The PDK used here is IHP SG13G2 with a modified .lib file: the timing, capacitance and power values were changed, while the .lef, .gds and wire RC files are unchanged. All results below are for the modified .lib, and differ from what the original PDK gives.

**config.mk**
```make
export PLATFORM = ihp-sg13g2
export DESIGN_NAME = numa_rx_parser
export DESIGN_NICKNAME = d
export VERILOG_FILES = /design/src/rtl/numa_rx_parser.sv
export SDC_FILE = /design/constraint.sdc
export NUM_CORES = 1
export LEC_CHECK = 0
export BUFFER_PORTS_ARGS = -buffer_cell sg13g2_buf_2
export CAP_MARGIN = 30
export CELL_PAD_IN_SITES_DETAIL_PLACEMENT = 1
export CELL_PAD_IN_SITES_GLOBAL_PLACEMENT = 2
export CORE_MARGIN = 22
export CORE_UTILIZATION = 35
export CTS_CLUSTER_DIAMETER = 150
export DETAILED_ROUTE_END_ITERATION = 12
export LIB_FILES = /design/modified/sg13g2_stdcell_typ_1p20V_25C.lib
export PLACE_DENSITY = 0.84
export SKIP_LAST_GASP = 1
export SYNTH_ARGS = -nofsm -noshare
export SYNTH_HDL_FRONTEND = slang
export SYNTH_SLANG_ARGS = --single-unit
```
**constraint.sdc**
```tcl
create_clock -name pcie_clk -period 1.8 [get_ports pcie_clk]
set_input_delay 0.09 -clock pcie_clk [delete_from_list [all_inputs] [get_ports pcie_clk]]
set_output_delay 0.09 -clock pcie_clk [all_outputs]
set_load 0.01 [all_outputs]
```
**src/rtl/numa_rx_parser.sv**
```systemverilog
// numa_rx_parser: strips preamble, filters Ethernet/IPv4/UDP remote-memory-write frames and
// turns each accepted frame into a {sof,eof,data16} write-request stream for the PCIe master.
module numa_rx_parser #(
    parameter logic [15:0] UDP_PORT = 16'h0D5E,
    parameter int unsigned MAX_DW   = 32
) (
    input  logic        pcie_clk,
    input  logic        sys_rst_n,
    input  logic [47:0] if_macaddr,
    input  logic [47:0] mem0_paddr,
    input  logic [8:0]  phy_dout,
    input  logic        phy_empty,
    output logic        phy_rd_en,
    output logic [17:0] mst_din,
    input  logic        mst_full,
    output logic        mst_wr_en,
    output logic [15:0] rx_frames,
    output logic [15:0] drop_frames
);
    localparam int unsigned BC_W      = 6;
    localparam int unsigned LEN_W     = $clog2(MAX_DW + 1);
    localparam int unsigned WC_W      = LEN_W + 1;
    localparam int unsigned HDR_LAST  = 41;
    localparam int unsigned PHDR_LAST = 5;

    typedef enum logic [3:0] {
        S_IDLE, S_PRE, S_HDR, S_PHDR, S_EMIT, S_DATA, S_PAD, S_TAIL, S_DRAIN
    } state_t;

    state_t            state, state_n;
    logic [BC_W-1:0]   bc, bc_n;
    logic              run;
    logic              vbyte;
    logic              hold_v, hold_v_n;
    logic [8:0]        hold_d, hold_d_n;
    logic              pend_v, pend_v_n;
    logic [17:0]       pend_d, pend_d_n;
    logic              da_uc, da_uc_n, da_bc, da_bc_n;
    logic [39:0]       sr, sr_n;
    logic [31:0]       addr, addr_n;
    logic [LEN_W-1:0]  len, len_n;
    logic [WC_W-1:0]   wc, wc_n;
    logic              phase, phase_n;
    logic [7:0]        hi, hi_n;
    logic [1:0]        ei, ei_n;
    logic [15:0]       rx_n, drop_n;

    logic [8:0]        cur;
    logic              avail, ready, consume, slot_free, wc_last;
    logic [7:0]        mac_byte;
    logic              da_uc_c, da_bc_c, hdr_bad;
    logic [15:0]       len16;
    logic [31:0]       off;
    logic              unused_paddr_hi;

    // Pending byte comes from the skid register first, otherwise straight off the FIFO Q.
    assign cur       = hold_v ? hold_d : phy_dout;
    assign avail     = hold_v || vbyte;
    assign slot_free = !pend_v || !mst_full;
    assign wc_last   = (WC_W'(wc + 1'b1) == {len, 1'b0});
    assign len16     = sr[39:24];
    assign off       = {sr[23:0], cur[7:0]};
    assign mst_din   = pend_d;
    assign mst_wr_en = pend_v && !mst_full;
    assign unused_paddr_hi = ^mem0_paddr[47:32];

    always_comb begin
        case (bc[2:0])
            3'd0:    mac_byte = if_macaddr[47:40];
            3'd1:    mac_byte = if_macaddr[39:32];
            3'd2:    mac_byte = if_macaddr[31:24];
            3'd3:    mac_byte = if_macaddr[23:16];
            3'd4:    mac_byte = if_macaddr[15:8];
            3'd5:    mac_byte = if_macaddr[7:0];
            default: mac_byte = 8'h00;
        endcase
        da_uc_c = da_uc && (cur[7:0] == mac_byte);
        da_bc_c = da_bc && (cur[7:0] == 8'hFF);
        case (bc)
            6'd5:    hdr_bad = !(da_uc_c || da_bc_c);
            6'd12:   hdr_bad = (cur[7:0] != 8'h08);
            6'd13:   hdr_bad = (cur[7:0] != 8'h00);
            6'd14:   hdr_bad = (cur[7:0] != 8'h45);
            6'd23:   hdr_bad = (cur[7:0] != 8'h11);
            6'd36:   hdr_bad = (cur[7:0] != UDP_PORT[15:8]);
            6'd37:   hdr_bad = (cur[7:0] != UDP_PORT[7:0]);
            default: hdr_bad = 1'b0;
        endcase
    end

    // Next-state, datapath and input flow control.
    always_comb begin
        state_n  = state;
        bc_n     = bc;
        pend_v_n = pend_v && mst_full;
        pend_d_n = pend_d;
        da_uc_n  = da_uc;
        da_bc_n  = da_bc;
        sr_n     = sr;
        addr_n   = addr;
        len_n    = len;
        wc_n     = wc;
        phase_n  = phase;
        hi_n     = hi;
        ei_n     = ei;
        rx_n     = rx_frames;
        drop_n   = drop_frames;

        case (state)
            S_EMIT, S_PAD: ready = 1'b0;
            S_DATA:        ready = !cur[8] || !phase || slot_free;
            default:       ready = 1'b1;
        endcase
        consume  = avail && ready;
        hold_v_n = avail && !consume;
        hold_d_n = hold_v_n ? cur : hold_d;

        case (state)
            S_IDLE: if (consume && cur[8]) begin
                if (cur[7:0] == 8'hD5) begin
                    state_n = S_HDR;
                    bc_n    = '0;
                    da_uc_n = 1'b1;
                    da_bc_n = 1'b1;
                end else begin
                    state_n = S_PRE;
                end
            end
            S_PRE: if (consume) begin
                if (!cur[8]) begin
                    state_n = S_IDLE;
                end else if (cur[7:0] == 8'hD5) begin
                    state_n = S_HDR;
                    bc_n    = '0;
                    da_uc_n = 1'b1;
                    da_bc_n = 1'b1;
                end
            end
            S_HDR: if (consume) begin
                da_uc_n = da_uc_c;
                da_bc_n = da_bc_c;
                if (!cur[8]) begin
                    state_n = S_IDLE;
                    drop_n  = drop_frames + 16'd1;
                end else if (hdr_bad) begin
                    state_n = S_DRAIN;
                    drop_n  = drop_frames + 16'd1;
                end else if (bc == BC_W'(HDR_LAST)) begin
                    state_n = S_PHDR;
                    bc_n    = '0;
                end else begin
                    bc_n = BC_W'(bc + 1'b1);
                end
            end
            S_PHDR: if (consume) begin
                if (!cur[8]) begin
                    state_n = S_IDLE;
                    drop_n  = drop_frames + 16'd1;
                end else if (bc == BC_W'(PHDR_LAST)) begin
                    if (len16 == 16'd0 || len16 > 16'(MAX_DW) || off[1:0] != 2'b00) begin
                        state_n = S_DRAIN;
                        drop_n  = drop_frames + 16'd1;
                    end else begin
                        state_n = S_EMIT;
                        addr_n  = mem0_paddr[31:0] + off;
                        len_n   = LEN_W'(len16);
                        ei_n    = 2'd0;
                    end
                end else begin
                    sr_n = {sr[31:0], cur[7:0]};
                    bc_n = BC_W'(bc + 1'b1);
                end
            end
            S_EMIT: if (slot_free) begin
                pend_v_n = 1'b1;
                case (ei)
                    2'd0:    pend_d_n = {2'b10, addr[31:16]};
                    2'd1:    pend_d_n = {2'b00, addr[15:0]};
                    default: pend_d_n = {2'b00, 6'b0, 10'(len)};
                endcase
                if (ei == 2'd2) begin
                    state_n = S_DATA;
                    wc_n    = '0;
                    phase_n = 1'b0;
                    hi_n    = 8'h00;
                end else begin
                    ei_n = 2'(ei + 1'b1);
                end
            end
            S_DATA: if (consume) begin
                if (!cur[8]) begin
                    // A cut mid-word keeps the high byte; PAD emits it with a zero low byte.
                    state_n = S_PAD;
                    if (!phase) hi_n = 8'h00;
                end else if (!phase) begin
                    hi_n    = cur[7:0];
                    phase_n = 1'b1;
                end else begin
                    pend_v_n = 1'b1;
                    pend_d_n = {1'b0, wc_last, hi, cur[7:0]};
                    phase_n  = 1'b0;
                    wc_n     = WC_W'(wc + 1'b1);
                    if (wc_last) begin
                        state_n = S_TAIL;
                        rx_n    = rx_frames + 16'd1;
                    end
                end
            end
            S_PAD: if (slot_free) begin
                pend_v_n = 1'b1;
                pend_d_n = {1'b0, wc_last, hi, 8'h00};
                hi_n     = 8'h00;
                wc_n     = WC_W'(wc + 1'b1);
                if (wc_last) begin
                    state_n = S_IDLE;
                    drop_n  = drop_frames + 16'd1;
                end
            end
            S_TAIL, S_DRAIN: if (consume && !cur[8]) state_n = S_IDLE;
            default: state_n = S_IDLE;
        endcase

        // Only fetch when the skid register is guaranteed free for the returning byte.
        phy_rd_en = run && !phy_empty && !(mst_full && pend_v) &&
                    (state != S_EMIT) && (state != S_PAD) && !hold_v_n;
    end

    always_ff @(posedge pcie_clk or negedge sys_rst_n) begin
        if (!sys_rst_n) begin
            state       <= S_IDLE;
            bc          <= '0;
            run         <= 1'b0;
            vbyte       <= 1'b0;
            hold_v      <= 1'b0;
            hold_d      <= '0;
            pend_v      <= 1'b0;
            pend_d      <= '0;
            da_uc       <= 1'b0;
            da_bc       <= 1'b0;
            sr          <= '0;
            addr        <= '0;
            len         <= '0;
            wc          <= '0;
            phase       <= 1'b0;
            hi          <= '0;
            ei          <= '0;
            rx_frames   <= '0;
            drop_frames <= '0;
        end else begin
            state       <= state_n;
            bc          <= bc_n;
            run         <= 1'b1;
            vbyte       <= phy_rd_en;
            hold_v      <= hold_v_n;
            hold_d      <= hold_d_n;
            pend_v      <= pend_v_n;
            pend_d      <= pend_d_n;
            da_uc       <= da_uc_n;
            da_bc       <= da_bc_n;
            sr          <= sr_n;
            addr        <= addr_n;
            len         <= len_n;
            wc          <= wc_n;
            phase       <= phase_n;
            hi          <= hi_n;
            ei          <= ei_n;
            rx_frames   <= rx_n;
            drop_frames <= drop_n;
        end
    end
endmodule

```
**ihp-sg13g2_excerpts/config.mk**
```make
# Some lines of ihp-sg13g2/config.mk
# A value set with ?= is a default, which the design's own settings replace.
export DONT_USE_CELLS += \
sg13g2_lgcp_1 \
sg13g2_sighold \
sg13g2_slgcp_1 \
sg13g2_dfrbp_2
export CORE_MARGIN ?= 17.5
export PLACE_DENSITY ?= 0.65
export MIN_ROUTING_LAYER    ?= Metal2
export MAX_ROUTING_LAYER    ?= Metal5
```
**ihp-sg13g2_excerpts/tech.lef**
```lef
# Some lines of ihp-sg13g2/lef/sg13g2_tech.lef
LAYER Metal1
  TYPE ROUTING ;
  DIRECTION HORIZONTAL ;
  PITCH 0.42 ;
  WIDTH 0.16 ;
END Metal1
LAYER Metal2
  TYPE ROUTING ;
  DIRECTION VERTICAL ;
  PITCH 0.48 ;
  WIDTH 0.20 ;
END Metal2
LAYER Metal3
  TYPE ROUTING ;
  DIRECTION HORIZONTAL ;
  PITCH 0.42 ;
  WIDTH 0.20 ;
END Metal3
LAYER Metal4
  TYPE ROUTING ;
  DIRECTION VERTICAL ;
  PITCH 0.48 ;
  WIDTH 0.20 ;
END Metal4
LAYER Metal5
  TYPE ROUTING ;
  DIRECTION HORIZONTAL ;
  PITCH 0.42 ;
  WIDTH 0.20 ;
END Metal5
# Some lines of ihp-sg13g2/lef/sg13g2_stdcell.lef
SITE CoreSite
  CLASS CORE ;
  SIZE 0.48 BY 3.78 ;
END CoreSite
```
**ihp-sg13g2_excerpts/setRC.tcl**
```tcl
# Some lines of ihp-sg13g2/setRC.tcl
# Resistance in kohm and capacitance in pF, per um of wire. Final timing uses extracted values instead.
set_layer_rc -layer Metal2 -resistance 2.53519E-03 -capacitance 1.69121E-04
set_layer_rc -layer Metal3 -resistance 1.54329E-03 -capacitance 1.82832E-04
set_layer_rc -layer Metal4 -resistance 6.31424E-04 -capacitance 1.66454E-04
set_layer_rc -layer Metal5 -resistance 6.84051E-04 -capacitance 8.57431E-05
set_wire_rc -signal -resistance 2.07259E-03 -capacitance 1.73072E-04
set_wire_rc -clock -resistance 2.48603E-03 -capacitance 1.44812E-04
```
**ihp-sg13g2_excerpts/modified/cells.lib**
```liberty
/* modified .lib (not the original values) */
/* Excerpt of the modified library that the flow read. It holds, for a selection of cell families,
   the type with the most total area after synthesis (run 1). Some cells of the worst setup path
   after layout (run 1) are included. Some of that path's arcs have their delay table, with only the
   index points near the path's slews and loads. The other tables are samples, cut to their first
   index points. Everything else is left out. */
/* /design/modified/sg13g2_stdcell_typ_1p20V_25C.lib (modified) */
library (sg13g2_stdcell_typ_1p20V_25C) {
  delay_model : table_lookup;
  capacitive_load_unit (1,pf);
  leakage_power_unit : "1pW";
  time_unit : "1ns";
  voltage_unit : "1V";
  input_threshold_pct_fall : 50;
  input_threshold_pct_rise : 50;
  nom_voltage : 1.2;
  output_threshold_pct_fall : 50;
  output_threshold_pct_rise : 50;
  slew_lower_threshold_pct_fall : 20;
  slew_lower_threshold_pct_rise : 20;
  slew_upper_threshold_pct_fall : 80;
  slew_upper_threshold_pct_rise : 80;
  power_lut_template (POWER_7x7ds1) {
    variable_1 : input_transition_time;
    variable_2 : total_output_net_capacitance;
  }
  lu_table_template (TIMING_DELAY_7x7ds1) {
    variable_1 : input_net_transition;
    variable_2 : total_output_net_capacitance;
  }
  power_lut_template (passive_POWER_7x1ds1) {
    variable_1 : input_transition_time;
  }
  cell (sg13g2_a21oi_1) {
    area : 9.072;
    cell_leakage_power : 95.0159;
    pin (Y) {
      direction : "output";
      function : "!((A1*A2)+B1)";
      max_capacitance : 0.3;
      timing () {
        related_pin : "A1";
        timing_sense : negative_unate;
        timing_type : combinational;
        cell_rise (TIMING_DELAY_7x7ds1) {
          index_1 ("0.0186, 0.0966");
          index_2 ("0.001, 0.0234, 0.039");
          values ( \
            "0.0225169, 0.0857774, 0.128993", \
            "0.0348709, 0.101358, 0.144777" \
          );
        }
      }
    }
    pin (A1) {
      direction : "input";
      capacitance : 0.00334545;
    }
    pin (A2) {
      direction : "input";
      capacitance : 0.00338493;
    }
    pin (B1) {
      direction : "input";
      capacitance : 0.0031949;
    }
  }
  cell (sg13g2_and2_1) {
    area : 9.072;
    cell_leakage_power : 92.1987;
    pin (X) {
      direction : "output";
      function : "(A*B)";
      max_capacitance : 0.3;
    }
    pin (A) {
      direction : "input";
      capacitance : 0.00223745;
    }
    pin (B) {
      direction : "input";
      capacitance : 0.00223179;
    }
  }
  cell (sg13g2_and4_1) {
    area : 14.5152;
    pin (X) {
      direction : "output";
      function : "(A*B*C*D)";
      max_capacitance : 0.3;
      timing () {
        related_pin : "D";
        timing_sense : positive_unate;
        timing_type : combinational;
        cell_rise (TIMING_DELAY_7x7ds1) {
          index_1 ("0.0186, 0.0966, 0.174");
          index_2 ("0.001, 0.0234, 0.039");
          values ( \
            "0.0865948, 0.137959, 0.166186", \
            "0.103924, 0.155526, 0.183674", \
            "0.116651, 0.168902, 0.197043" \
          );
        }
      }
    }
    pin (A) {
      direction : "input";
      capacitance : 0.0020854;
    }
    pin (B) {
      direction : "input";
      capacitance : 0.0021963;
    }
    pin (C) {
      direction : "input";
      capacitance : 0.00219225;
    }
    pin (D) {
      direction : "input";
      capacitance : 0.00219925;
    }
  }
  cell (sg13g2_buf_1) {
    area : 7.2576;
    cell_leakage_power : 104.801;
    pin (X) {
      direction : "output";
      function : "A";
      max_capacitance : 0.3;
      timing () {
        related_pin : "A";
        timing_sense : positive_unate;
        timing_type : combinational;
        cell_rise (TIMING_DELAY_7x7ds1) {
          index_1 ("0.0186, 0.0966, 0.174");
          index_2 ("0.001, 0.0234, 0.039");
          values ( \
            "0.0273355, 0.0634233, 0.0873901", \
            "0.0456359, 0.0820754, 0.106081", \
            "0.0570834, 0.0939284, 0.117889" \
          );
        }
      }
    }
    pin (A) {
      direction : "input";
      capacitance : 0.00208232;
    }
  }
  cell (sg13g2_dfrbpq_1) {
    area : 48.9888;
    cell_leakage_power : 617.724;
    pin (Q) {
      direction : "output";
      function : "IQ";
      max_capacitance : 0.3;
      timing () {
        related_pin : "CLK";
        timing_sense : non_unate;
        timing_type : rising_edge;
        cell_rise (TIMING_DELAY_7x7ds1) {
          index_1 ("0.0186, 0.0966");
          index_2 ("0.001, 0.0234, 0.039");
          values ( \
            "0.0859716, 0.121856, 0.14568", \
            "0.106636, 0.142836, 0.166724" \
          );
        }
      }
    }
    pin (CLK) {
      direction : "input";
      capacitance : 0.00238192;
      internal_power () {
        rise_power (passive_POWER_7x1ds1) {
          index_1 ("0.0186, 0.0966");
          values ( \
            "0.00850604, 0.00820859" \
          );
        }
      }
    }
    pin (D) {
      direction : "input";
      capacitance : 0.00122087;
    }
    pin (RESET_B) {
      direction : "input";
      capacitance : 0.00437453;
    }
    ff (IQ,IQN) {
      clear : "RESET_B'";
      clocked_on : "CLK";
      next_state : "D";
    }
  }
  cell (sg13g2_inv_1) {
    area : 5.4432;
    cell_leakage_power : 59.223;
    pin (Y) {
      direction : "output";
      function : "!(A)";
      max_capacitance : 0.3;
      timing () {
        related_pin : "A";
        timing_sense : negative_unate;
        timing_type : combinational;
        cell_rise (TIMING_DELAY_7x7ds1) {
          index_1 ("0.0186, 0.0966");
          index_2 ("0.001, 0.0234, 0.039");
          values ( \
            "0.0108993, 0.0449954, 0.0679126", \
            "0.0211117, 0.0675109, 0.0913413" \
          );
        }
      }
    }
    pin (A) {
      direction : "input";
      capacitance : 0.00278143;
    }
  }
  cell (sg13g2_mux2_1) {
    area : 18.144;
    cell_leakage_power : 187.218;
    pin (X) {
      direction : "output";
      function : "(!S*A0)+(S*A1)";
      max_capacitance : 0.3;
      timing () {
        related_pin : "A0";
        timing_sense : positive_unate;
        timing_type : combinational;
        cell_rise (TIMING_DELAY_7x7ds1) {
          index_1 ("0.0186, 0.0966");
          index_2 ("0.001, 0.0234, 0.039");
          values ( \
            "0.0552114, 0.104564, 0.135585", \
            "0.0800298, 0.129615, 0.160704" \
          );
        }
      }
      internal_power () {
        related_pin : "S";
        rise_power (POWER_7x7ds1) {
          index_1 ("0.0186, 0.0966, 0.174");
          index_2 ("0.001, 0.0234, 0.039");
          values ( \
            "0.00535529, 0.00557985, 0.00559607", \
            "0.0053014, 0.00551457, 0.00554903", \
            "0.005283, 0.00545439, 0.00549073" \
          );
        }
      }
    }
    pin (A0) {
      direction : "input";
      capacitance : 0.00261372;
    }
    pin (A1) {
      direction : "input";
      capacitance : 0.00271153;
    }
    pin (S) {
      direction : "input";
      capacitance : 0.00474729;
    }
  }
  cell (sg13g2_nand2_1) {
    area : 7.2576;
    cell_leakage_power : 72.3086;
    pin (Y) {
      direction : "output";
      function : "!(A*B)";
      max_capacitance : 0.3;
    }
    pin (A) {
      direction : "input";
      capacitance : 0.00314566;
    }
    pin (B) {
      direction : "input";
      capacitance : 0.00324615;
    }
  }
  cell (sg13g2_nand4_1) {
    area : 10.8864;
    pin (Y) {
      direction : "output";
      function : "!(A*B*C*D)";
      max_capacitance : 0.3;
      timing () {
        related_pin : "D";
        timing_sense : negative_unate;
        timing_type : combinational;
        cell_fall (TIMING_DELAY_7x7ds1) {
          index_1 ("0.0186, 0.0966");
          index_2 ("0.001, 0.0234");
          values ( \
            "0.0655355, 0.206103", \
            "0.0859473, 0.229088" \
          );
        }
      }
    }
    pin (A) {
      direction : "input";
      capacitance : 0.00312942;
    }
    pin (B) {
      direction : "input";
      capacitance : 0.00328127;
    }
    pin (C) {
      direction : "input";
      capacitance : 0.00330169;
    }
    pin (D) {
      direction : "input";
      capacitance : 0.00326928;
    }
  }
  cell (sg13g2_nor2_1) {
    area : 7.2576;
    cell_leakage_power : 87.8989;
    pin (Y) {
      direction : "output";
      function : "!(A+B)";
      max_capacitance : 0.3;
      timing () {
        related_pin : "A";
        timing_sense : negative_unate;
        timing_type : combinational;
        cell_rise (TIMING_DELAY_7x7ds1) {
          index_1 ("0.0966, 0.174");
          index_2 ("0.001, 0.0234, 0.039");
          values ( \
            "0.0406786, 0.126505, 0.182355", \
            "0.0486502, 0.143342, 0.199904" \
          );
        }
      }
    }
    pin (A) {
      direction : "input";
      capacitance : 0.00325353;
    }
    pin (B) {
      direction : "input";
      capacitance : 0.00312339;
    }
  }
  cell (sg13g2_o21ai_1) {
    area : 9.072;
    cell_leakage_power : 157.034;
    pin (Y) {
      direction : "output";
      function : "!((A1+A2)*B1)";
      max_capacitance : 0.3;
      timing () {
        related_pin : "A2";
        timing_sense : negative_unate;
        timing_type : combinational;
        cell_fall (TIMING_DELAY_7x7ds1) {
          index_1 ("0.0186, 0.0966, 0.174");
          index_2 ("0.001, 0.0234");
          values ( \
            "0.0224138, 0.0761936", \
            "0.0356624, 0.0961824", \
            "0.0429046, 0.112662" \
          );
        }
      }
    }
    pin (A1) {
      direction : "input";
      capacitance : 0.00354013;
    }
    pin (A2) {
      direction : "input";
      capacitance : 0.00350763;
    }
    pin (B1) {
      direction : "input";
      capacitance : 0.00337011;
    }
  }
  cell (sg13g2_or3_1) {
    area : 12.7008;
    cell_leakage_power : 145.088;
    pin (X) {
      direction : "output";
      function : "(A+B+C)";
      max_capacitance : 0.3;
    }
    pin (A) {
      direction : "input";
      capacitance : 0.00238669;
    }
    pin (B) {
      direction : "input";
      capacitance : 0.00232542;
    }
    pin (C) {
      direction : "input";
      capacitance : 0.00221083;
    }
  }
  cell (sg13g2_or4_1) {
    area : 14.5152;
    pin (X) {
      direction : "output";
      function : "(A+B+C+D)";
      max_capacitance : 0.3;
      timing () {
        related_pin : "D";
        timing_sense : positive_unate;
        timing_type : combinational;
        cell_fall (TIMING_DELAY_7x7ds1) {
          index_1 ("0.0186, 0.0966");
          index_2 ("0.001, 0.0234, 0.039");
          values ( \
            "0.121017, 0.195598, 0.231628", \
            "0.143255, 0.218141, 0.253844" \
          );
        }
      }
    }
    pin (A) {
      direction : "input";
      capacitance : 0.00238082;
    }
    pin (B) {
      direction : "input";
      capacitance : 0.00229738;
    }
    pin (C) {
      direction : "input";
      capacitance : 0.00226724;
    }
    pin (D) {
      direction : "input";
      capacitance : 0.00219171;
    }
  }
  cell (sg13g2_tiehi) {
    area : 7.2576;
    cell_leakage_power : 58.0661;
    pin (L_HI) {
      direction : "output";
      function : "1";
    }
  }
  cell (sg13g2_xnor2_1) {
    area : 14.5152;
    cell_leakage_power : 204.505;
    pin (Y) {
      direction : "output";
      function : "!(A^B)";
      max_capacitance : 0.3;
      timing () {
        related_pin : "A";
        timing_sense : non_unate;
        timing_type : combinational;
        cell_rise (TIMING_DELAY_7x7ds1) {
          index_1 ("0.0186, 0.0966, 0.174");
          index_2 ("0.001, 0.0234");
          values ( \
            "0.0369893, 0.126762", \
            "0.0557177, 0.148636", \
            "0.0673521, 0.16753" \
          );
        }
      }
      internal_power () {
        related_pin : "B";
        rise_power (POWER_7x7ds1) {
          index_1 ("0.0186, 0.0966");
          index_2 ("0.001, 0.0234, 0.039");
          values ( \
            "0.00723874, 0.00720866, 0.00704443", \
            "0.0069319, 0.00707536, 0.0070405" \
          );
        }
      }
    }
    pin (A) {
      direction : "input";
      capacitance : 0.00539692;
    }
    pin (B) {
      direction : "input";
      capacitance : 0.00488478;
    }
  }
}
```
The following results are with the modified .lib, not the original.
* Yosys cells after proc, flatten, opt, wreduce, memory -nomap -nowiden
Cells that the tools add are included.
Storage, ports and cells: input bits 109, output and inout port bits 52, logic and storage cells 246, flip-flop bits (word level) 171
Cells by class: equal/unequal tests 62, order comparisons 1, muxes and demuxes 101, $add $sub $neg 6, reductions and logical operators 55, bitwise gates (word level) 2
Operators with widths (count):
- $mux W16 | 9
- $mux W18 | 5
- $mux W4 | 21
- $mux W6 | 11
- $mux W8 | 7
- $pmux W18 S3 | 1
- $pmux W16 S3 | 1
- $pmux W8 S6 | 1
- $mux W7 | 6
- $ne A2 B2 Y1 const B | 21
- $pmux W18 S2 | 1
- $add A16 B1 Y16 const B | 2
- $add A32 B32 Y32 | 1
- $pmux W4 S8 | 1
- $pmux W6 S4 | 1
- $pmux W8 S3 | 1
- $pmux W7 S3 | 1
- $reduce_and A5 Y1 | 4
- $mux W1 | 19
- $eq A6 B4 Y1 const B | 3
- $eq A6 B6 Y1 const B | 3
- $ne A3 B3 Y1 const B | 6
- $eq A4 B3 Y1 const B | 4
- $eq A8 B8 Y1 const B | 2
- other kinds (46) | 95

* Longest topological paths before layout
Gate-level depths: netlist (run 1).
word-level depth 11, mapped depth 17

* Least setup slack after synthesis (run 1)
Ideal clock, no wire load.
kind register to register, from reg wc[0], to reg rx_frames[15], required time 1.735 ns, setup slack 0.333 ns, stages on the path, launching flop included 15, arrival 1.402 ns, buffers on the path 2, cell sequence dfrbpq_1 buf_1 and4_1 buf_1 nand3_1 xnor2_1 nand3_1 nor4_2 nand4_1 nor4_2 nand4_1 nor2_2 and4_1 nand2_2 xnor2_1
Between the ends: cells in the longest elaborated chain, start to end 3
Ends and longest elaborated chain:
- from (decl) | line 42 | logic [WC_W-1:0] wc, wc_n;
- from (signal assigned) | line 263 | wc <= wc_n;
- $add A7 B1 Y7 | line 60 | assign wc_last = (WC_W'(wc + 1'b1) == {len, 1'b0});
- $eq A7 B7 Y1 | line 60
- $reduce_and A5 Y1 (no source line)
- to (signal assigned) | line 267 | rx_frames <= rx_n;
- to (decl) | line 17 | output logic [15:0] rx_frames,
No other way between the ends. A chain may end at the register's enable or synchronous reset.

* Final worst setup path (run 1)
from reg wc[0], to reg drop_frames[11]
Between the ends: cells in the longest elaborated chain, start to end 4
Ends and longest elaborated chain:
- $add A7 B1 Y7 | line 60
- $eq A7 B7 Y1 | line 60
- $ne A2 B2 Y1 (no source line)
- $reduce_and A8 Y1 (no source line)
- to (signal assigned) | line 268 | drop_frames <= drop_n;
- to (decl) | line 18 | output logic [15:0] drop_frames
No other way between the ends.

* Cells and area after synthesis (run 1), for the excerpt's cell types
Cells by type:
- dfrbpq_1 | count 171, total area 8377.1 um^2
- mux2_1 | count 79, total area 1433.4 um^2
- xnor2_1 | count 78, total area 1132.2 um^2
- o21ai_1 | count 107, total area 970.7 um^2
- a21oi_1 | count 83, total area 753.0 um^2
- buf_1 | count 98, total area 711.2 um^2
- nand2_1 | count 98, total area 711.2 um^2
- nor2_1 | count 80, total area 580.6 um^2
- and2_1 | count 39, total area 353.8 um^2
- inv_1 | count 43, total area 234.1 um^2
- nand4_1 | count 20, total area 217.7 um^2
- or3_1 | count 13, total area 165.1 um^2
- and4_1 | count 7, total area 101.6 um^2
- or4_1 | count 6, total area 87.1 um^2
- tiehi | count 1, total area 7.3 um^2
- types not in the excerpt (20) | count 271, total area 3187.0 um^2
- total | count 1194, total area 19023.1 um^2

* Slew, load and delay along the final worst setup path (run 1)
Extracted parasitics: loads include the wires, and delays are computed at the effective capacitance, not at the whole load.
Start of the path: kind register to register, clock arrival at the launching flip-flop 0.1843 ns
Arcs:
- dfrbpq_1 | arc CLK -> Q, edges rise -> rise, wire delay to the input 0.0000 ns, input transition 0.0136 ns, fanout 8, load 0.0347 pF, arc delay 0.1375 ns
- and4_1 | arc B -> X, edges rise -> rise, wire delay to the input 0.0003 ns, input transition 0.0803 ns, fanout 7, load 0.0301 pF, arc delay 0.1572 ns
- nand3_1 | arc C -> Y, edges rise -> fall, wire delay to the input 0.0003 ns, input transition 0.0862 ns, fanout 3, load 0.0136 pF, arc delay 0.1250 ns
- xnor2_1 | arc A -> Y, edges fall -> rise, wire delay to the input 0.0001 ns, input transition 0.1075 ns, fanout 1, load 0.0044 pF, arc delay 0.0718 ns
- nand3_1 | arc C -> Y, edges rise -> fall, wire delay to the input 0.0000 ns, input transition 0.0493 ns, fanout 3, load 0.0184 pF, arc delay 0.1372 ns
- nor2_1 | arc A -> Y, edges fall -> rise, wire delay to the input 0.0003 ns, input transition 0.1373 ns, fanout 4, load 0.0170 pF, arc delay 0.1093 ns
- and4_1 | arc D -> X, edges rise -> rise, wire delay to the input 0.0002 ns, input transition 0.1002 ns, fanout 1, load 0.0064 pF, arc delay 0.1169 ns
- o21ai_1 | arc A2 -> Y, edges rise -> fall, wire delay to the input 0.0000 ns, input transition 0.0312 ns, fanout 2, load 0.0099 pF, arc delay 0.0463 ns
- or4_1 | arc D -> X, edges fall -> fall, wire delay to the input 0.0002 ns, input transition 0.0454 ns, fanout 3, load 0.0199 pF, arc delay 0.1914 ns
- nor3_2 | arc C -> Y, edges fall -> rise, wire delay to the input 0.0001 ns, input transition 0.0856 ns, fanout 6, load 0.0282 pF, arc delay 0.1192 ns
- and4_1 | arc D -> X, edges rise -> rise, wire delay to the input 0.0004 ns, input transition 0.1292 ns, fanout 5, load 0.0244 pF, arc delay 0.1628 ns
- nand4_1 | arc D -> Y, edges rise -> fall, wire delay to the input 0.0002 ns, input transition 0.0726 ns, fanout 1, load 0.0061 pF, arc delay 0.1120 ns
- xnor2_1 | arc B -> Y, edges fall -> fall, wire delay to the input 0.0000 ns, input transition 0.0846 ns, fanout 1, load 0.0042 pF, arc delay 0.0765 ns
End of the path: arrival 1.7495 ns, required time 1.9180 ns, setup slack 0.1685 ns

The following results are with the modified .lib, not the original.
==> results of run 1 <==
[power by group through the flow]
| stage | combinational (mW) | sequential, mW | clock [mW] |
|---|---|---|---|
| 3_5_place_dp | 2.17 | 4.98 | 0 |
| 3_3_place_gp | 2.11 | 4.97 | 0 |
| 4_1_cts | 2.19 | 4.97 | 2.57 |
| 2_1_floorplan | 1.62 | 4.74 | 0 |
| 6_report | 2.17 | 4.95 | 2.52 |
| 5_1_grt | 2.46 | 5.03 | 2.73 |
[metal layers]
metal / up-vias / global-route usage (%) / part of all wire [%]
Metal4: 0 / 0.123 / 1.4
Metal3: 73 / 12.1 / 44
Metal2: 4221 / 19.2 / 55
Metal1: 4684 / - / -
Metal5: - / 0 / 0
[placed cells by master (no fill, tap or decap), drive strengths merged]
cell type	count
inv	43
nand2	100
nor2b	23
dlygate4sd3	1
xnor2	78
and4	7
o21ai	107
tiehi	1
nor2	82
mux4	5
nor4	15
or2	10
nand3b	8
and3	9
a21oi	83
buf	313
nand3	33
mux2	79
xor2	30
dfrbpq	171
a21o	21
a22oi	23
or3	13
nor3	36
or4	6
and2	39
nand2b	26
a221oi	22
nand4	20
[cell usage after synthesis (22+ instances only)]
cell type	number
xnor2_1	78
nor2_1	80
o21ai_1	107
and2_1	39
nand2b_1	26
nor3_1	35
a21oi_1	83
dfrbpq_1	171
nand3_1	33
nand2_1	98
inv_1	43
a22oi_1	23
buf_1	98
a221oi_1	22
mux2_1	79
xor2_1	30
nor2b_1	23
[state kept, by name, summed over array words and instances, names as in the netlist, 2 cells and up]
name and count:
state 4, sr 40, hold_d 9, drop_frames 16, addr 32, hi 8
ei 2, bc 6, rx_frames 16, len 6, wc 7, mst_din 18
[through the flow]
| step | setup slack, ns | utilization [%] |
|---|---|---|
| floorplan | 0.333 | - |
| global placement | 0.175 | 37.8 |
| detailed placement | 0.118 | 37.8 |
| global route | 0.0603 | 40.8 |
| finish | 0.169 | 40.8 |
| CTS | 0.112 | 40.8 |
[kinds of logic (layout without fill, tap and decap cells)]
family | after synthesis | in the layout | share of synthesized area, %
buffers and inverters | 147 | 357 | 5.56
and+or+nand+nor | 427 | 427 | 20.1
other | 1 | 1 | 0.0382
DFF | 171 | 171 | 44.0
muxes | 84 | 84 | 8.54
AOI/OAI and AO/OA | 256 | 256 | 13.5
xor gates and xnor gates | 108 | 108 | 8.24
[worst reg2reg max path, stage delays in order, from the launching register on]
cell	delay, ns
dfrbpq_1	0.14
and4_1	0.16
nand3_1	0.13
xnor2_1	0.07
nand3_1	0.14
nor2_1	0.11
and4_1	0.12
o21ai_1	0.05
or4_1	0.19
nor3_2	0.12
and4_1	0.16
nand4_1	0.11
xnor2_1	0.08
[worst max path at each step]
stage,endpoint,depth (start not counted)
after floorplan,rx_frames[15],14
after global placement,rx_frames[15],12
after detailed placement,rx_frames[15],12
after CTS,rx_frames[15],12
after global routing,drop_frames[11],12
final,drop_frames[11],12
[cell type report]
type                            count  area, um^2  area share [%]
Timing Repair Buffer              254        2120            9.68
Clock buffer                       60        1600            7.31
Multi-Input combinational cell    875        9580            43.7
Tie cell                            1        7.26          0.0331
Inverter                           43         234            1.07
Sequential cell                   171        8380            38.2
[what timing repair did]
| item | 4_1_cts | 5_1_grt |
|---|---|---|
| setup buffers | 0 | 3 |
| endpoints found under the hold margin | 1 | 0 |
| hold buffers | 1 | 0 |
| endpoints found under the setup margin | 0 | 1 |
==> metrics.cfg, run 1 <==
[run_status]
status=complete, but fails checks
violations=max-fanout violations

[critical_path]
reg2reg_depth=12
critical-path-top-delay-family=simple AND/OR/NAND/NOR gates
endpoint_kind=flip-flop
reg2reg_slack_ns=0.17
timing.rr.end=drop_frames[11]
worstSetupPathType=reg2reg
crit_buf_inv=0
startpoint_type=flip-flop
r2r-start=wc[0]
slowest_stage=or4_1
worstPathRequired_ns=1.92
slowest_delay_ns=0.19
crit_chain=and4_1 -> nand3_1 -> xnor2_1 -> nand3_1 -> nor2_1 -> and4_1 -> o21ai_1 -> or4_1 -> nor3_2 -> and4_1 -> nand4_1 -> xnor2_1
setup.worst_path.start=wc[0]
cpMostUsedCell=and4_1
worst-endpoint-arrival_ns=1.75
worstPathMaxFanout=8

[die]
die_h_um=277
start_util_pct=35.4
rows=61
die_area_um2=76800
core_region_area_um2=53700
taps=0
die_w_um=277
ios=161

[layout]
nFillCells=3706
n_antenna_cell=0
nets=1504
drive_gt1_share_pct=15.5
stdcell_count=1404
fin_area_um2=21900
syn_to_final_growth_pct=15.3

[power]
power_mw=9.64
power_frac_comb_pct=22.5
leakage_nw=1990
vdd_ir_drop_max_v=0.00479
switching_share_pct=31.3
p_per_area_nw_per_um2=440
power_frac_seq_pct=51.3
internal_power_mw=6.63
pwr-share-clk_pct=26.1
switching_power_mw=3.01

[placement]
gp_congestion=0.524
postPlaceCellArea_um2=20300
dp.cells=1340
hpwl_um=35500
port_buffers=144

[route]
dr_wl_metal3_um=19500
post-route-drc-count=0
drt-total-wl_um=44800
wl_metal4_um=622
routedWlPerCell_um=31.9
drt_iter0_markers=422
vias=8978
ant_nets=0
dr.pass1.iters=4
viasPerCell=6.39
drt-metal2-wl_um=24600

[yosys]
synth_top_area_cell=dfrbpq_1
synth_area_um2=19000
ys_seq_area_share_pct=44.0
netlist_top_cells_area=dfrbpq_1, mux2_1, xnor2_1
synthCells=1194
avgSynthCellArea_um2=15.9
yosysWarningCount=1
ys.flop_type=dfrbpq_1
synth_fp_nets=1303
synth_top_area_share_pct=44.0
yosysUniqueCellTypes=35
ys_ff_latch=171

[timing]
fin_crit_ns=1.63
max_freq_ghz=0.613
drv_fanout=1
finalCritPeriodShare_pct=90.6
final_max_slew_viol_count=0
setup-tns-final_ns=0
hold_slack_ns=0.0364
worstMarginPinSlew_ns=0.427
finalSetupViolCount=0
hold_viol=0
finalClockSkew_ns=0.00783
relSlewSlack_pct=83.0
grt_setup_unrepaired=false

[grt]
grt_pass1_wl_um=68900
grt.total_usage_pct=7.66
grt_max_degree=17
grt_pass1_vias=9655
antenna_found_initial=0
overflow=0

[clock_tree]
cts-htree-levels=5
clock_path_buffers=3
clock_latency_ns=0.18
cts.clk_slew.worst_paths_ns=0.02
numCtsBuffers=49
clkSinkCount=171
cts-root-buf=buf_8
cts_tree=done
cts_resized=0

[flow_run]
cap_violations=0

[hold_path]
hold_path_class=in2async

Note: power is estimated with default switching activity, not from simulation.
==> inputs of run 2 (changes only) <==
--- a/config.mk
+++ b/config.mk
@@ -5,6 +5,7 @@
 export SDC_FILE = /design/constraint.sdc
 export NUM_CORES = 1
 export LEC_CHECK = 0
+export ABC_AREA = 1
 export BUFFER_PORTS_ARGS = -buffer_cell sg13g2_buf_2
 export CAP_MARGIN = 30
 export CELL_PAD_IN_SITES_DETAIL_PLACEMENT = 1
@@ -14,7 +15,7 @@
 export CTS_CLUSTER_DIAMETER = 150
 export DETAILED_ROUTE_END_ITERATION = 12
 export LIB_FILES = /design/modified/sg13g2_stdcell_typ_1p20V_25C.lib
-export PLACE_DENSITY = 0.84
+export PLACE_DENSITY = 0.87
 export SKIP_LAST_GASP = 1
 export SYNTH_ARGS = -nofsm -noshare
 export SYNTH_HDL_FRONTEND = slang
The following results are with the modified .lib, not the original.
==> metrics.cfg, run 2 <==
[route]
ant_nets=0
dr_wl_metal3_um=18300
viasPerCell=5.96
drt-metal2-wl_um=23600
wl_metal4_um=1320
post-route-drc-count=0
drt_iter0_markers=367
drt-total-wl_um=43200
routedWlPerCell_um=29.0
dr.pass1.iters=5
vias=8885

[timing]
finalSetupViolCount=0
worstMarginPinSlew_ns=0.254
setup_slack_ns=0.193
setup-tns-final_ns=0
final_max_slew_viol_count=0
fin_crit_ns=1.61
finalCritPeriodShare_pct=89.3
relSlewSlack_pct=89.9
grt_setup_unrepaired=false
hold_slack_ns=0.0459
finalClockSkew_ns=0.0137
drv_fanout=1
hold_viol=0
max_freq_ghz=0.622

[clock_tree]
cts_resized=0
cts-root-buf=buf_8
numCtsBuffers=49
clock_latency_ns=0.19
cts.clk_slew.worst_paths_ns=0.02
cts_tree=done
clock_path_buffers=3
cts-htree-levels=5
clkSinkCount=171

[yosys]
yosysWarningCount=1
yosysUniqueCellTypes=34
ys.flop_type=dfrbpq_1
synth_top_area_share_pct=47.5
synth_area_um2=17600
netlist_top_cells_area=dfrbpq_1, nor2_1, a21oi_1
synth_top_area_cell=dfrbpq_1
post-synth-top-count-cell=nor2_1
ys_ff_latch=171
avgSynthCellArea_um2=14.3
synthCells=1237
synth_fp_nets=1346
ys_top_cells_by_count=nor2_1, inv_1, dfrbpq_1
ys_seq_area_share_pct=47.5

[critical_path]
worstPathRequired_ns=1.92
crit_buf_inv=1
reg2reg_slack_ns=0.19
slowest_stage=nor3_2
worst-endpoint-arrival_ns=1.73
startpoint_type=flip-flop
crit_chain=and2_2 -> nand2_2 -> nor2b_2 -> xor2_1 -> xnor2_1 -> nand3_1 -> nor3_2 -> nand2_2 -> nor2_2 -> and2_2 -> nand2_2 -> nor2_2 -> nand2_2 -> nor2_2 -> nand3_1 -> buf_2 -> nor2_2 -> nand2_2 -> nor2_2 -> nand2_2 -> nor2b_2 -> and3_1 -> xor2_1
endpoint_kind=flip-flop
worstPathMaxFanout=4
slowest_delay_ns=0.12
critical-path-top-delay-family=simple AND/OR/NAND/NOR gates
cpMostUsedCell=nand2_2
critical_path_depth=23
reg2reg_depth=23
worstSetupPathType=reg2reg

[layout]
n_antenna_cell=0
nets=1590
syn_to_final_growth_pct=18.5
stdcell_count=1490
fin_area_um2=20900
largest_register=sr
largest_reg_flops=40
layout_common_cells=nor2_1, inv_1, dfrbpq_1
layout_commonest_cell=nor2_1
drive_gt1_share_pct=16.4

[die]
die_w_um=268
taps=0
core_region_area_um2=50000
die_area_um2=72100
die_h_um=268
ios=161
start_util_pct=35.3
rows=59

[placement]
port_buffers=144
hpwl_um=35000
post-place-ws_ns=0.146
postPlaceCellArea_um2=19200
dp.cells=1423
gp_congestion=0.519

[run_status]
violations=max-fanout violations
status=complete, but fails checks

[power]
p_per_area_nw_per_um2=535
vdd_ir_drop_max_v=0.00698
leakage_nw=1800

[grt]
overflow=0
grt_pass1_wl_um=66400
grt.total_usage_pct=7.95
antenna_found_initial=0
grt_max_degree=17
grt_pass1_vias=9496

[hold_path]
hold_path_class=in2async

[flow_run]
cap_violations=0

run 2: area by class of cell:
class,instances,area [um^2]
Sequential cell,171,8380
Timing Repair Buffer,231,1950
Inverter,196,1080
Tie cell,1,7.26
Multi-Input combinational cell,831,7880
Clock buffer,60,1600
Fill cell,3583,29100
run 2: cells by family after synthesis:
| logic type | Yosys count | synth area share [%] |
|---|---|---|
| other | 1 | 0.0412 |
| AO/OA/AOI/OAI | 267 | 14.8 |
| flip-flops | 171 | 47.5 |
| multiplexers | 15 | 1.54 |
| buffers and inverters | 234 | 7.79 |
| XOR/XNOR | 76 | 6.26 |
| AND/OR/NAND/NOR | 473 | 22.1 |
run 2: worst register-to-register path, stage delays in order (launching register included):
cell	delay, ns
dfrbpq_1	0.11
and2_2	0.08
nand2_2	0.05
nor2b_2	0.04
xor2_1	0.11
xnor2_1	0.07
nand3_1	0.08
nor3_2	0.12
nand2_2	0.08
nor2_2	0.04
and2_2	0.07
nand2_2	0.05
nor2_2	0.05
nand2_2	0.05
nor2_2	0.05
nand3_1	0.05
buf_2	0.05
nor2_2	0.04
nand2_2	0.05
nor2_2	0.05
nand2_2	0.05
nor2b_2	0.05
and3_1	0.08
xor2_1	0.06
run 2: worst paths after layout:
path	from	to
max reg2reg	wc[1]	rx_frames[15]
max	wc[1]	rx_frames[15]
max in group asynchronous	sys_rst_n	mst_din[12]
min in group pcie_clk	mem0_paddr[0]	addr[0]
min	sys_rst_n	hold_d[3]
min reg2reg	run	vbyte
run 2: through the flow:
stage	power, mW	util (%)
2_1_floorplan	7.44	-
3_3_place_gp	8.58	38.5
3_5_place_dp	8.68	38.5
4_1_cts	11.3	41.7
5_1_grt	12.0	41.8
6_report	11.2	41.8
run 2: power by group:
group / internal [mW] / switching [mW]
logic: 0.959 / 2.33
clock network: 1.32 / 1.20
registers: 4.89 / 0.478
total: 7.16 / 4.01
run 2: metal layers:
layer | up-vias | share of wire, % | GRT usage (%)
Metal3 | 145 | 42 | 12.2
Metal1 | 4655 | - | -
Metal5 | - | 0 | 0
Metal4 | 0 | 3.1 | 0.318
Metal2 | 4085 | 55 | 20.2
run 2: repair_timing:
| action | 4_1_cts | 5_1_grt |
|---|---|---|
| hold buffers | 1 | 0 |
| setup buffers | 0 | 6 |
| endpoints found under the hold margin | 1 | 0 |
| endpoints found under the setup margin | 0 | 2 |
==> inputs of run 3 (changes only) <==
--- a/config.mk
+++ b/config.mk
@@ -11,11 +11,11 @@
 export CELL_PAD_IN_SITES_DETAIL_PLACEMENT = 1
 export CELL_PAD_IN_SITES_GLOBAL_PLACEMENT = 2
 export CORE_MARGIN = 22
-export CORE_UTILIZATION = 35
+export CORE_UTILIZATION = 37
 export CTS_CLUSTER_DIAMETER = 150
 export DETAILED_ROUTE_END_ITERATION = 12
 export LIB_FILES = /design/modified/sg13g2_stdcell_typ_1p20V_25C.lib
-export PLACE_DENSITY = 0.87
+export PLACE_DENSITY = 0.91
 export SKIP_LAST_GASP = 1
 export SYNTH_ARGS = -nofsm -noshare
 export SYNTH_HDL_FRONTEND = slang
The following results are with the modified .lib, not the original.
==> metrics.cfg, run 3 (synthesis results as in run 2) <==
[grt]
grt_pass1_wl_um=65700
grt_pass1_vias=9388
overflow=0
grt.total_usage_pct=8.24
antenna_found_initial=0
grt_max_degree=17

[clock_tree]
cts_tree=done
clock_latency_ns=0.19
clkSinkCount=171
cts-htree-levels=5
cts.clk_slew.worst_paths_ns=0.01
cts-root-buf=buf_8
numCtsBuffers=49
clock_path_buffers=3

[die]
start_util_pct=37.6
die_area_um2=68800
taps=0
ios=161
die_w_um=262
core_region_area_um2=47000
die_h_um=262
rows=57

[critical_path]
endpoint_kind=flip-flop
worstSetupPathType=reg2reg
startpoint_type=flip-flop
worst-endpoint-arrival_ns=1.71
reg2reg_slack_ns=0.21
worstPathRequired_ns=1.92
worstPathMaxFanout=4
reg2reg_depth=24

[flow_run]
cap_violations=0

[timing]
setup-tns-final_ns=0
setup_slack_ns=0.206
final_max_slew_viol_count=0
hold_viol=0
fin_crit_ns=1.59
grt_setup_unrepaired=false
worstMarginPinSlew_ns=0.305
max_freq_ghz=0.628
finalSetupViolCount=0
drv_fanout=1
finalClockSkew_ns=0.0148
finalCritPeriodShare_pct=88.5
relSlewSlack_pct=87.8

[layout]
largest_reg_flops=40
nets=1588
syn_to_final_growth_pct=18.4
largest_register=sr
layout_commonest_cell=nor2_1
drive_gt1_share_pct=16.3
layout_common_cells=nor2_1, inv_1, dfrbpq_1
n_antenna_cell=0

[power]
vdd_ir_drop_max_v=0.00783
leakage_nw=1610
p_per_area_nw_per_um2=535

[route]
dr.pass1.iters=4
ant_nets=0
drt_iter0_markers=410
viasPerCell=5.91
drt-total-wl_um=42900
wl_metal4_um=828
dr_wl_metal3_um=18100
post-route-drc-count=0
routedWlPerCell_um=28.8
drt-metal2-wl_um=24000
vias=8798

[run_status]
violations=max-fanout violations
status=complete, but fails checks

[placement]
port_buffers=144
post-place-ws_ns=0.152
gp_congestion=0.534
hpwl_um=34500

[hold_path]
hold_path_class=in2async

-- run 3: power breakdown --
part | internal (mW) | switching (mW)
combinational | 0.954 | 2.35
sequential | 4.89 | 0.488
clock | 1.32 | 1.17
-- run 3: final cells by class --
class                   instances  area, um^2
fillers                      3362       26100
flip-flops and latches        171        8380
multi-input cells             831        7880
repair buffers                229        1940
clock buffers                  60        1600
inverters                     196        1080
tie cells                       1        7.26
-- run 3: what timing repair did --
action | 4_1_cts | 5_1_grt
hold buffers | 1 | 0
gates resized for setup | 0 | 0
setup buffers | 0 | 3
endpoints found under the setup margin | 0 | 1
endpoints found under the hold margin | 1 | 0
-- run 3: stage by stage --
stage / power (mW) / util, % / cell area (um^2) / hold slack, ns / cells
after detailed placement: 8.69 / 41.0 / 19200 / 0.145 / 1424
after floorplan: 7.44 / - / 17600 / 0.138 / 1237
after global routing: 11.9 / 44.5 / 20900 / 0.000368 / 1488
after CTS: 11.3 / 44.4 / 20900 / 0.00300 / 1485
after global placement: 8.55 / 41.0 / 19200 / 0.143 / 1424
final: 11.2 / 44.5 / 20900 / 0.0158 / 1488
-- run 3: path summary, 6_finish.rpt --
path                                from              to
max in group asynchronous      sys_rst_n  drop_frames[1]
max reg2reg                        wc[0]   rx_frames[15]
min in group pcie_clk      mem0_paddr[0]         addr[0]
max                                wc[0]   rx_frames[15]
min reg2reg                          run           vbyte
min                            sys_rst_n          sr[37]
-- run 3: critical path: stages, from the launching register on --
cell and delay [ns]:
dfrbpq_1 0.10, and2_2 0.08, nand2_2 0.06, nor2b_2 0.04, nand2_1 0.07, nor2b_1 0.05
xor2_1 0.10, xor2_1 0.06, nor3_2 0.12, nand2_2 0.08, nor2_2 0.04, and2_2 0.07
nand2_2 0.05, nor2_2 0.05, nand2_2 0.05, nor2_2 0.05, nand3_1 0.05, buf_2 0.05
nor2_2 0.04, nand2_2 0.05, nor2_2 0.05, nand2_2 0.05, nor2b_2 0.05, and3_1 0.08
xor2_1 0.06
-- run 3: layer usage --
layer	track usage, %	part of all wire, %	up-vias
Metal5	0	0	-
Metal4	0	1.9	0
Metal3	12.5	42	112
Metal2	21.4	56	4035
Metal1	-	-	4651
